==> src/rtl/ir_fetch_pkg.sv <==
// ir_fetch_pkg: shared definitions for the instruction fetch sequencer.
//   DATA_WIDTH    - width of PC, IR addresses and instruction words
//   IR_RESET_PC   - program counter value after reset
//   fetch_state_t - 3-bit fetch FSM encoding (FETCH_* names stay clear of
//                   the loader's own state names)
package ir_fetch_pkg;

  localparam int DATA_WIDTH  = 8;
  localparam int IR_RESET_PC = 0;

  typedef enum logic [2:0] {
    FETCH_IDLE      = 3'd0,
    FETCH_WAIT_LOAD = 3'd1,
    FETCH_REQ       = 3'd2,
    FETCH_DATA      = 3'd3,
    FETCH_VALID     = 3'd4
  } fetch_state_t;

endpackage

==> src/rtl/ir_fetch.sv <==
// ir_fetch: instruction fetch sequencer.
// Keeps a program counter, reads one instruction per step from the IR
// register file and presents it to the decoder with a valid/ready handshake.
// Never issues a read while the loader is busy.
//
// Ports
//   clk, rst       clock, synchronous active-high reset
//   i_start        start request (IDLE only), with i_start_pc first address
//   i_load_busy    loader busy; defers entry to REQ
//   i_ir_data      IR read data, valid one cycle after o_ir_ren
//   i_dec_ready    decoder accepts o_instr this cycle
//   i_jump/_pc     on accept: next PC is i_jump_pc
//   i_halt         on accept: stop fetching (wins over i_jump)
//   o_ir_ren       IR read enable pulse, o_ir_raddr = PC
//   o_instr        registered instruction, o_pc its address
//   o_instr_valid  instruction presented to the decoder
//   o_busy         high outside IDLE
module ir_fetch
  import ir_fetch_pkg::*;
#(
  parameter int DATA_WIDTH = ir_fetch_pkg::DATA_WIDTH
) (
  input  logic                  clk,
  input  logic                  rst,
  input  logic                  i_start,
  input  logic [DATA_WIDTH-1:0] i_start_pc,
  input  logic                  i_load_busy,
  input  logic [DATA_WIDTH-1:0] i_ir_data,
  input  logic                  i_dec_ready,
  input  logic                  i_jump,
  input  logic [DATA_WIDTH-1:0] i_jump_pc,
  input  logic                  i_halt,
  output logic                  o_ir_ren,
  output logic [DATA_WIDTH-1:0] o_ir_raddr,
  output logic [DATA_WIDTH-1:0] o_instr,
  output logic                  o_instr_valid,
  output logic [DATA_WIDTH-1:0] o_pc,
  output logic                  o_busy
);

  localparam logic [DATA_WIDTH-1:0] RESET_PC = DATA_WIDTH'(IR_RESET_PC);
  localparam logic [DATA_WIDTH-1:0] PC_STEP  = DATA_WIDTH'(1);

  fetch_state_t          state, state_next;
  logic [DATA_WIDTH-1:0] pc, pc_next;
  logic [DATA_WIDTH-1:0] instr;
  logic [DATA_WIDTH-1:0] instr_pc;

  wire accept = (state == FETCH_VALID) && i_dec_ready;

  // Next-state and PC update
  always_comb begin
    state_next = state;
    pc_next    = pc;
    unique case (state)
      FETCH_IDLE: begin
        if (i_start) begin
          pc_next    = i_start_pc;
          state_next = i_load_busy ? FETCH_WAIT_LOAD : FETCH_REQ;
        end
      end
      FETCH_WAIT_LOAD: begin
        if (!i_load_busy) state_next = FETCH_REQ;
      end
      FETCH_REQ:  state_next = FETCH_DATA;
      FETCH_DATA: state_next = FETCH_VALID;
      FETCH_VALID: begin
        if (accept) begin
          // Halt leaves PC untouched and beats a simultaneous jump.
          if (i_halt) begin
            state_next = FETCH_IDLE;
          end else begin
            pc_next    = i_jump ? i_jump_pc : pc + PC_STEP;
            state_next = i_load_busy ? FETCH_WAIT_LOAD : FETCH_REQ;
          end
        end
      end
      default: state_next = FETCH_IDLE;
    endcase
  end

  // State and PC registers
  always_ff @(posedge clk) begin
    if (rst) begin
      state <= FETCH_IDLE;
      pc    <= RESET_PC;
    end else begin
      state <= state_next;
      pc    <= pc_next;
    end
  end

  // Instruction capture: read data lands during DATA and is held through VALID
  always_ff @(posedge clk) begin
    if (rst) begin
      instr    <= '0;
      instr_pc <= '0;
    end else if (state == FETCH_DATA) begin
      instr    <= i_ir_data;
      instr_pc <= pc;
    end
  end

  // Outputs decode from registered state only
  assign o_ir_ren      = (state == FETCH_REQ);
  assign o_ir_raddr    = pc;
  assign o_instr       = instr;
  assign o_pc          = instr_pc;
  assign o_instr_valid = (state == FETCH_VALID);
  assign o_busy        = (state != FETCH_IDLE);

endmodule

==> config.mk <==
export PLATFORM = asap7
export DESIGN_NAME = ir_fetch
export DESIGN_NICKNAME = d
export VERILOG_FILES = /design/src/rtl/ir_fetch_pkg.sv /design/src/rtl/ir_fetch.sv
export SDC_FILE = /design/constraint.sdc
export NUM_CORES = 1
export LEC_CHECK = 0
export BUFFER_PORTS_ARGS = -buffer_cell BUFx2_ASAP7_75t_R
export CORE_UTILIZATION = 51
export CORNER = WC
export CTS_CLUSTER_SIZE = 14
export DETAILED_ROUTE_END_ITERATION = 8
export GPL_ROUTABILITY_DRIVEN = 0
export PLACE_DENSITY = 0.81
export SLEW_MARGIN = 20
export SYNTH_ARGS = -nofsm -noshare
export SYNTH_HDL_FRONTEND = slang
export SYNTH_SLANG_ARGS = --single-unit
==> constraint.sdc <==
# times in ps, capacitances in fF
create_clock -name clk -period 500 [get_ports clk]
set_input_delay 75 -clock clk [delete_from_list [all_inputs] [get_ports clk]]
set_output_delay 75 -clock clk [all_outputs]
set_load 1 [all_outputs]
==> After elaboration in Yosys (flattened, before gate mapping) <==
Index checks and enable logic that the tools add are counted.
{ "word_totals": {"regBits": 27, "in_bits": 31, "out_inout_bits": 27, "elab_cells": 30} }
{ "op_classes": {"n_addsub": 1, "eq_ne": 8, "mux": 11, "reduce_logical": 6} }
{ "ops": {"columns": ["cell", "count"], "rows": [
  ["8-bit 2-to-1 mux", 4],
  ["8-bit case mux with 2 select lines", 1],
  ["3-bit case mux with 5 select lines", 1],
  ["3-bit 2-to-1 mux", 3],
  ["8-bit by 1-bit adder with 8-bit output, second input constant", 1],
  ["3-bit by 2-bit equality test with 1-bit output, second input constant", 2],
  ["2-bit != test, second input constant", 3],
  ["2-bit 2-to-1 mux", 2],
  ["4-bit AND reduction", 1],
  ["3-bit by 1-bit equality test with 1-bit output, second input constant", 1],
  ["3-bit equality test, second input constant", 1],
  ["3-bit logical NOT", 1],
  ["3-bit AND reduction", 1],
  ["3-bit nonzero test", 1],
  ["2-bit by 1-bit != test with 1-bit output, second input constant", 1],
  ["2-bit nonzero test", 1],
  ["1-bit logical AND", 1]
]} }

==> Logic depth before layout (Yosys ltp) <==
Gate-level depths: netlist of run 1.
{ "depth": {"word_depth": 5, "depth_mapped": 8, "ltp_nobuf": 6} }

==> Least setup slack after synthesis of run 1 <==
OpenSTA, ideal clock, no wires.
{ "synth_path": {"path_kind": "flip-flop to flip-flop", "startpoint": "reg state[1]", "endpoint": "reg pc[1] (netlist: o_ir_raddr[1])", "setup_time_ps": 7.9, "t_arrival_ps": 380.2, "required_ps": 492.1, "path_slack_ps": 111.8, "stages_incl_launch_ff": 8, "n_path_buf": 1, "synth_period_minus_slack_ps": 388.2, "cell_sequence": "DFFHQNx1 -> AND2x4 -> NAND2x2 -> INVx6 -> OA211x2 -> AO21x1 -> OA211x2 -> BUFx6f"} }
{ "synth_via": {"elab_chain_len": 4, "elab_cells_between_ends": 9, "cone_classes": "eq/ne (4); mux (1); reduce/logical (4)"} }
{ "synth_rtl": {"columns": ["item", "line_no", "source"], "rows": [
  ["start, declared", "ir_fetch.sv:44", "fetch_state_t state, state_next;"],
  ["start signal, assigned", "ir_fetch.sv:88", "state <= state_next;"],
  ["3-bit equality test *", null, null],
  ["named net o_instr_valid", "ir_fetch.sv:36", "output logic o_instr_valid,"],
  ["1-bit logical AND", "ir_fetch.sv:49", "wire accept = (state == FETCH_VALID) && i_dec_ready;"],
  ["2-bit by 1-bit != test with 1-bit output (no source line)", null, null],
  ["4-bit AND reduction (no source line)", null, null],
  ["end signal, assigned", "ir_fetch.sv:89", "pc <= pc_next;"],
  ["end, declared", "ir_fetch.sv:45", "logic [DATA_WIDTH-1:0] pc, pc_next;"]
]} }
The timed path passes the listed nets; every way through them passes the cells marked *.
A chain may end at the register's enable or synchronous reset.

==> Worst setup path after layout of run 1 <==
{ "layout_path": {"startpoint": "reg state[2]", "endpoint": "out o_instr_valid"} }
{ "layout_via": {"elab_chain_len": 1} }
{ "layout_rtl": {"columns": ["item", "line_no", "source"], "rows": [
  ["3-bit equality test", "ir_fetch.sv:109", "assign o_instr_valid = (state == FETCH_VALID);"],
  ["end, declared", "ir_fetch.sv:36", null]
]} }
No other way between the ends.

==> reports/metrics.yaml, run 1 <==
synth:
  synth.largest_area_cell: "DFFHQNx1"
  synth_area_per_cell_um2: 0.1166
  ys_async_sr_fraction_pct: 0
  synth_area_leaders: "DFFHQNx1, OA211x2, BUFx2"
  syn-num-nets: 223
  seq_area_frac_synth_pct: 35.16
  ys_seq_elements: 27
  yosysWarnings: 1
  synth_cell_types: 23
  synth_top_flop_cell: "DFFHQNx1"
  syn_inst: 192
  synth_area_um2: 22.40
  yosysTopAreaCellShare_pct: 35.16
critical_path:
  crit_chain: "INVx2 > NAND2x2 > INVx6 > BUFx2"
  critical_path_required_ps: 425
  end_kind: "primary output"
  crit_fanout: 10
  start_kind: "flip-flop"
  r2r_slack_ps: 95
  critical_path_class: "reg2out"
  cpPeakStageDelay_ps: 139
  arrival_ps: 382
  critical_path_buf_inv_count: 3
  crit_family: "flip-flops"
  cpMaxStageDelayCell: "DFFHQNx1"
cells_and_area:
  layout.cells.non_filler: 275
  nets: 259
  drive_gt1_share_pct: 46.70
  final_cell_mix: "BUFx2, INVx1, DFFHQNx1, OA211x2, NAND2x1"
  area_growth_pct: 18.62
  n_antenna_cell: 0
  final_common_cell: "BUFx2"
  fillCellCount: 248
timing:
  period_share_pct: 91.38
  rsz0062_at_grt: "false"
  final.setup.worst_slack_ps: 43.11
  worstMarginPinSlew_ps: 214.8
  clock.fmax_ghz: 2.189
  hold_viol: 0
  holdWs_ps: 10.59
  finalMaxSlewViolations: 0
  setup_tns_ps: 0
  min_period_ps: 456.9
  finalSetupViolCount: 0
  worst_slew_margin_rel_pct: 32.88
  skew_ps: 8.734
placed_design:
  place_hpwl_um: 324.3
  dp_slack_ps: 105.3
  port_buffers: 57
  dp_cells: 271
drt:
  drtAntennaViolNets: 0
  firstDrtPassIters: 4
  viasPerCell: 6.127
  drc_errors: 0
  vias: 1685
  wl_per_cell_um: 1.553
  drt_wl_total_um: 427
  drt_first_iter_violations: 30
die:
  boundaryPins: 58
  die_w_um: 8.626
  die_y_um: 8.626
  fp.coreArea_um2: 42.69
  start_util_pct: 52.46
  rows: 24
  die_area_um2: 74.41
cts:
  cts_root_buf: "BUFx2"
  cts.sinks: 27
  path_clk_slew_ps: 74
  cts_buffer_depth: 2
  numCtsBuffers: 3
  ctsHoldBuffers: 0
  clock_latency_ps: 79
  cts_tree: "built"
  postCtsSetupRepairBufs: 0
  post_cts_resize_count: 0
  htreeDepth: 1
grt:
  globalRouteTotalUtil_pct: 7.148
  grt_pass1_wl_um: 689
  grt_max_degree: 27
  grt_pass1_vias: 1589
  gr-total-overflow: 0
power:
  finalPower_w: 0.0001261
  ir_drop_mv: 1.542
  p_leak_nw: 351.4
  p_per_area_nw_per_um2: 4746
hold_path:
  hold_class: "in2reg"
run_status:
  status: "finished, final reports clean"
flow_run:
  drv_cap: 0
per-layer routing:
metal | global-route usage, % | wire (um) | vias to the layer above
M7 | 0 | 0 | -
M1 | - | - | 691
M5 | 2.509 | 19 | 0
M2 | 15.02 | 162 | 848
M3 | 13.55 | 193 | 120
M4 | 3.865 | 50 | 26
M6 | 0 | 0 | 0
power breakdown:
part	switching [W]	leakage [nW]	internal (W)
registers	0.00000379	70.9	0.0000562
clock network	0.0000156	12.7	0.0000206
logic	0.0000138	268	0.0000157
total	0.0000332	351	0.0000925
per-stage QoR:
| stage | cell area [um^2] | util, % |
|---|---|---|
| global route | 26.56 | 62.23 |
| floorplan | 22.39 | - |
| finish | 26.56 | 62.23 |
| global placement | 25.91 | 60.69 |
| detailed placement | 25.91 | 60.69 |
| CTS | 26.56 | 62.23 |
registers in the layout, indices dropped and copies added (netlist names):
| name | cells |
|---|---|
| o_instr | 8 |
| o_ir_raddr | 8 |
| o_pc | 8 |
| state | 3 |
synth_stat cells, types with 4 or more instances:
cell type and n:
OA211x2 25, OAI21x1 4, DFFHQNx1 27, BUFx2 24
INVx1 33, AO21x1 12, NAND2x1 14, AND3x1 8
OR3x1 9, AO32x1 4, AOI21x1 4, OR2x2 8
layout make-up:
type                            count  area (um^2)  share of cell area (%)
Multi-Input combinational cell    104        10.86                   40.89
Sequential cell                    27        7.873                   29.64
Timing Repair Buffer               57        4.155                   15.64
Inverter                           35        1.618                   6.092
Tap cell                           48        1.400                   5.269
Clock buffer                        4       0.6561                   2.470
cells by family after synthesis:
group | share of synthesized area, %
AOI/OAI and AO/OA | 26.89
DFF | 35.16
buffers and inverters | 16.34
and+or+nand+nor | 18.62
xor gates and xnor gates | 2.995
worst reg2reg max path: cells and delay by family (launching register included):
kind                   cells  stage delay [ps]
AND/OR/NAND/NOR            1               57
AO/OA/AOI/OAI              3              140
flip-flops                 1              139
buffers and inverters      2               69
worst paths after layout:
path,from,endpoint,cells past startpoint
min,rst,o_ir_raddr[6]$_SDFFE_PP0P_,2
max,state[2]$_SDFFE_PP0P_,o_instr_valid,4
min reg2reg,o_instr[1]$_SDFFE_PP0P_,o_instr[1]$_SDFFE_PP0P_,2
max reg2reg,state[2]$_SDFFE_PP0P_,o_ir_raddr[1]$_SDFFE_PP0P_,6
(Power assumes the default switching activity.)
==> run 2: changes to the inputs <==
PLACE_DENSITY = unset   (was 0.81)
PLACE_DENSITY_LB_ADDON = 0.12   (was unset)
==> reports/metrics.yaml, run 2 (synthesized netlist as in run 1, its figures left out) <==
critical_path:
  arrival_ps: 374  # was 382 ps
  r2r_cells: 4  # was 6
  end_kind: "primary output"  # unchanged
  crit_chain: "INVx2 > NAND2x2 > INVx6 > BUFx2"  # unchanged
  cpMaxStageDelayCell: "DFFHQNx1"  # unchanged
  cp_num_cells: 4  # unchanged
  critical_path_class: "reg2out"  # unchanged
  rr_startpoint: "state[2]$_SDFFE_PP0P_"  # unchanged
  critical_path_required_ps: 425  # about the same
  start_kind: "flip-flop"  # unchanged
  crit_path_start: "state[2]$_SDFFE_PP0P_"  # unchanged
  critical_path_buf_inv_count: 3  # unchanged
  cpPeakStageDelay_ps: 137  # was 139 ps
  crit_family: "flip-flops"  # unchanged
  crit_fanout: 10  # unchanged
grt:
  grt_pass1_wl_um: 731  # was 689 um
  grt_max_degree: 27  # unchanged
  grt_pass1_vias: 1709  # was 1589
  gr-usage-m3_pct: 14.05  # was 13.55%
  globalRouteTotalUtil_pct: 7.322  # was 7.148%
  gr-total-overflow: 0  # unchanged
  use_m2_pct: 15.97  # was 15.02%
  top_usage_layer: "M2"  # unchanged
  m4_usage_pct: 2.776  # was 3.865%
die:
  rows: 24  # unchanged
  start_util_pct: 52.46  # unchanged
  fp.coreArea_um2: 42.69  # unchanged
  die_w_um: 8.626  # unchanged
  die_area_um2: 74.41  # unchanged
  die_y_um: 8.626  # unchanged
  boundaryPins: 58  # unchanged
placed_design:
  port_buffers: 57  # unchanged
  place_hpwl_um: 331.6  # was 324.3 um
  dp_slack_ps: 101.1  # was 105.3 ps
  dpl_cell_area_um2: 25.91  # unchanged
drt:
  drc_errors: 0  # unchanged
  drt_first_iter_violations: 40  # was 30
  vias: 1676  # was 1685
  drt_wl_total_um: 423  # was 427 um
  firstDrtPassIters: 3  # was 4
  wl_per_cell_um: 1.538  # was 1.553 um
  viasPerCell: 6.095  # was 6.127
  drtAntennaViolNets: 0  # unchanged
timing:
  worstMarginPinSlew_ps: 229.0  # was 214.8 ps
  final.setup.worst_slack_ps: 51.03  # was 43.11 ps
  finalSetupViolCount: 0  # unchanged
  setup_tns_ps: 0  # unchanged
  hold_viol: 0  # unchanged
  min_period_ps: 449.0  # was 456.9 ps
  rsz0062_at_grt: "false"  # unchanged
  worst_slew_margin_rel_pct: 28.44  # was 32.88%
  finalMaxSlewViolations: 0  # unchanged
  clock.fmax_ghz: 2.227  # was 2.189 GHz
  holdWs_ps: 7.637  # was 10.59 ps
  skew_ps: 4.465  # was 8.734 ps
  period_share_pct: 89.79  # was 91.38%
power:
  switchingPower_w: 0.00003225  # was 0.00003322 W
  ir_drop_mv: 1.104  # was 1.542 mV
  p_int_w: 0.00008336  # was 0.00009251 W
  seqPwrFrac_pct: 51.8  # was 47.6%
  combPwrFrac_pct: 25.7  # was 23.6%
  p_sw_share_pct: 27.81  # was 26.35%
  p_per_area_nw_per_um2: 4404  # was 4746 nW/um^2
  p_leak_nw: 345.8  # was 351.4 nW
  p_clk_share_pct: 22.5  # was 28.7%
cells_and_area:
  fillCellCount: 238  # was 248
  n_antenna_cell: 0  # unchanged
  drive_gt1_share_pct: 46.70  # unchanged
  final_common_cell: "BUFx2"  # unchanged
  area_growth_pct: 17.58  # was 18.62%
  final_area_um2: 26.33  # was 26.56 um^2
  final_cell_mix: "BUFx2, INVx1, DFFHQNx1, OA211x2, NAND2x1"  # unchanged
  nets: 259  # unchanged
cts:
  cts_root_buf: "BUFx2"  # unchanged
  cts_buffer_depth: 2  # unchanged
  htreeDepth: 1  # unchanged
  path_clk_slew_ps: 73  # was 74 ps
  cts.sinks: 27  # unchanged
  post_cts_resize_count: 0  # unchanged
  numCtsBuffers: 3  # unchanged
  cts_tree: "built"  # unchanged
  ctsHoldBuffers: 0  # unchanged
  clock_latency_ps: 74  # was 79 ps
  postCtsSetupRepairBufs: 0  # unchanged
hold_path:
  hold_class: "in2reg"  # unchanged
  min-delay-start: "rst"  # unchanged
  holdPathStages: 2  # unchanged
flow_run:
  drv_cap: 0  # unchanged
run_status:
  status: "finished, final reports clean"  # unchanged
==> run 2: changes by cell type in the layout (fill, tap and decap cells not counted) <==
cell | before | now
BUFx10 | 0 | 1
BUFx24 | 1 | 0
==> run 2: cell type report <==
| type | instances | area (um^2) | share of cell area, % |
|---|---|---|---|
| multi-input cells | 104 | 10.86 | 41.25 |
| flip-flops and latches | 27 | 7.873 | 29.90 |
| repair buffers | 57 | 4.155 | 15.78 |
| inverters | 35 | 1.618 | 6.146 |
| well taps | 48 | 1.400 | 5.316 |
| clock buffers | 4 | 0.4228 | 1.606 |
==> run 2: power by group through the flow <==
| stage | clock (W) | combinational, W | sequential (W) |
|---|---|---|---|
| finish | 0.0000261 | 0.0000298 | 0.0000601 |
| global route | 0.0000278 | 0.0000315 | 0.0000605 |
| CTS | 0.0000263 | 0.0000300 | 0.0000601 |
| detailed placement | 0 | 0.0000299 | 0.0000622 |
| global placement | 0 | 0.0000296 | 0.0000621 |
| floorplan | 0 | 0.0000235 | 0.0000616 |
==> run 2: metal layers <==
layer,vias to the layer above,wire [um]
M5,0,21
M6,0,0
M7,-,0
M4,28,39
M3,106,189
M2,852,172
M1,690,-
==> run 2: worst paths after layout <==
kind	to	slack, ps
setup / recovery	o_instr_valid	51
hold / removal	o_ir_raddr[7]$_SDFFE_PP0P_	8
setup reg to reg	o_instr[1]$_SDFFE_PP0P_	94
hold reg to reg	o_instr[6]$_SDFFE_PP0P_	112
==> run 2: metrics by stage <==
stage                power (W)  util (%)  instances
finish               0.0001160     61.68        275
global route         0.0001198     61.68        275
CTS                  0.0001164     61.68        275
detailed placement  0.00009206     60.69        271
global placement    0.00009167     60.69        271
floorplan           0.00008513         -        192
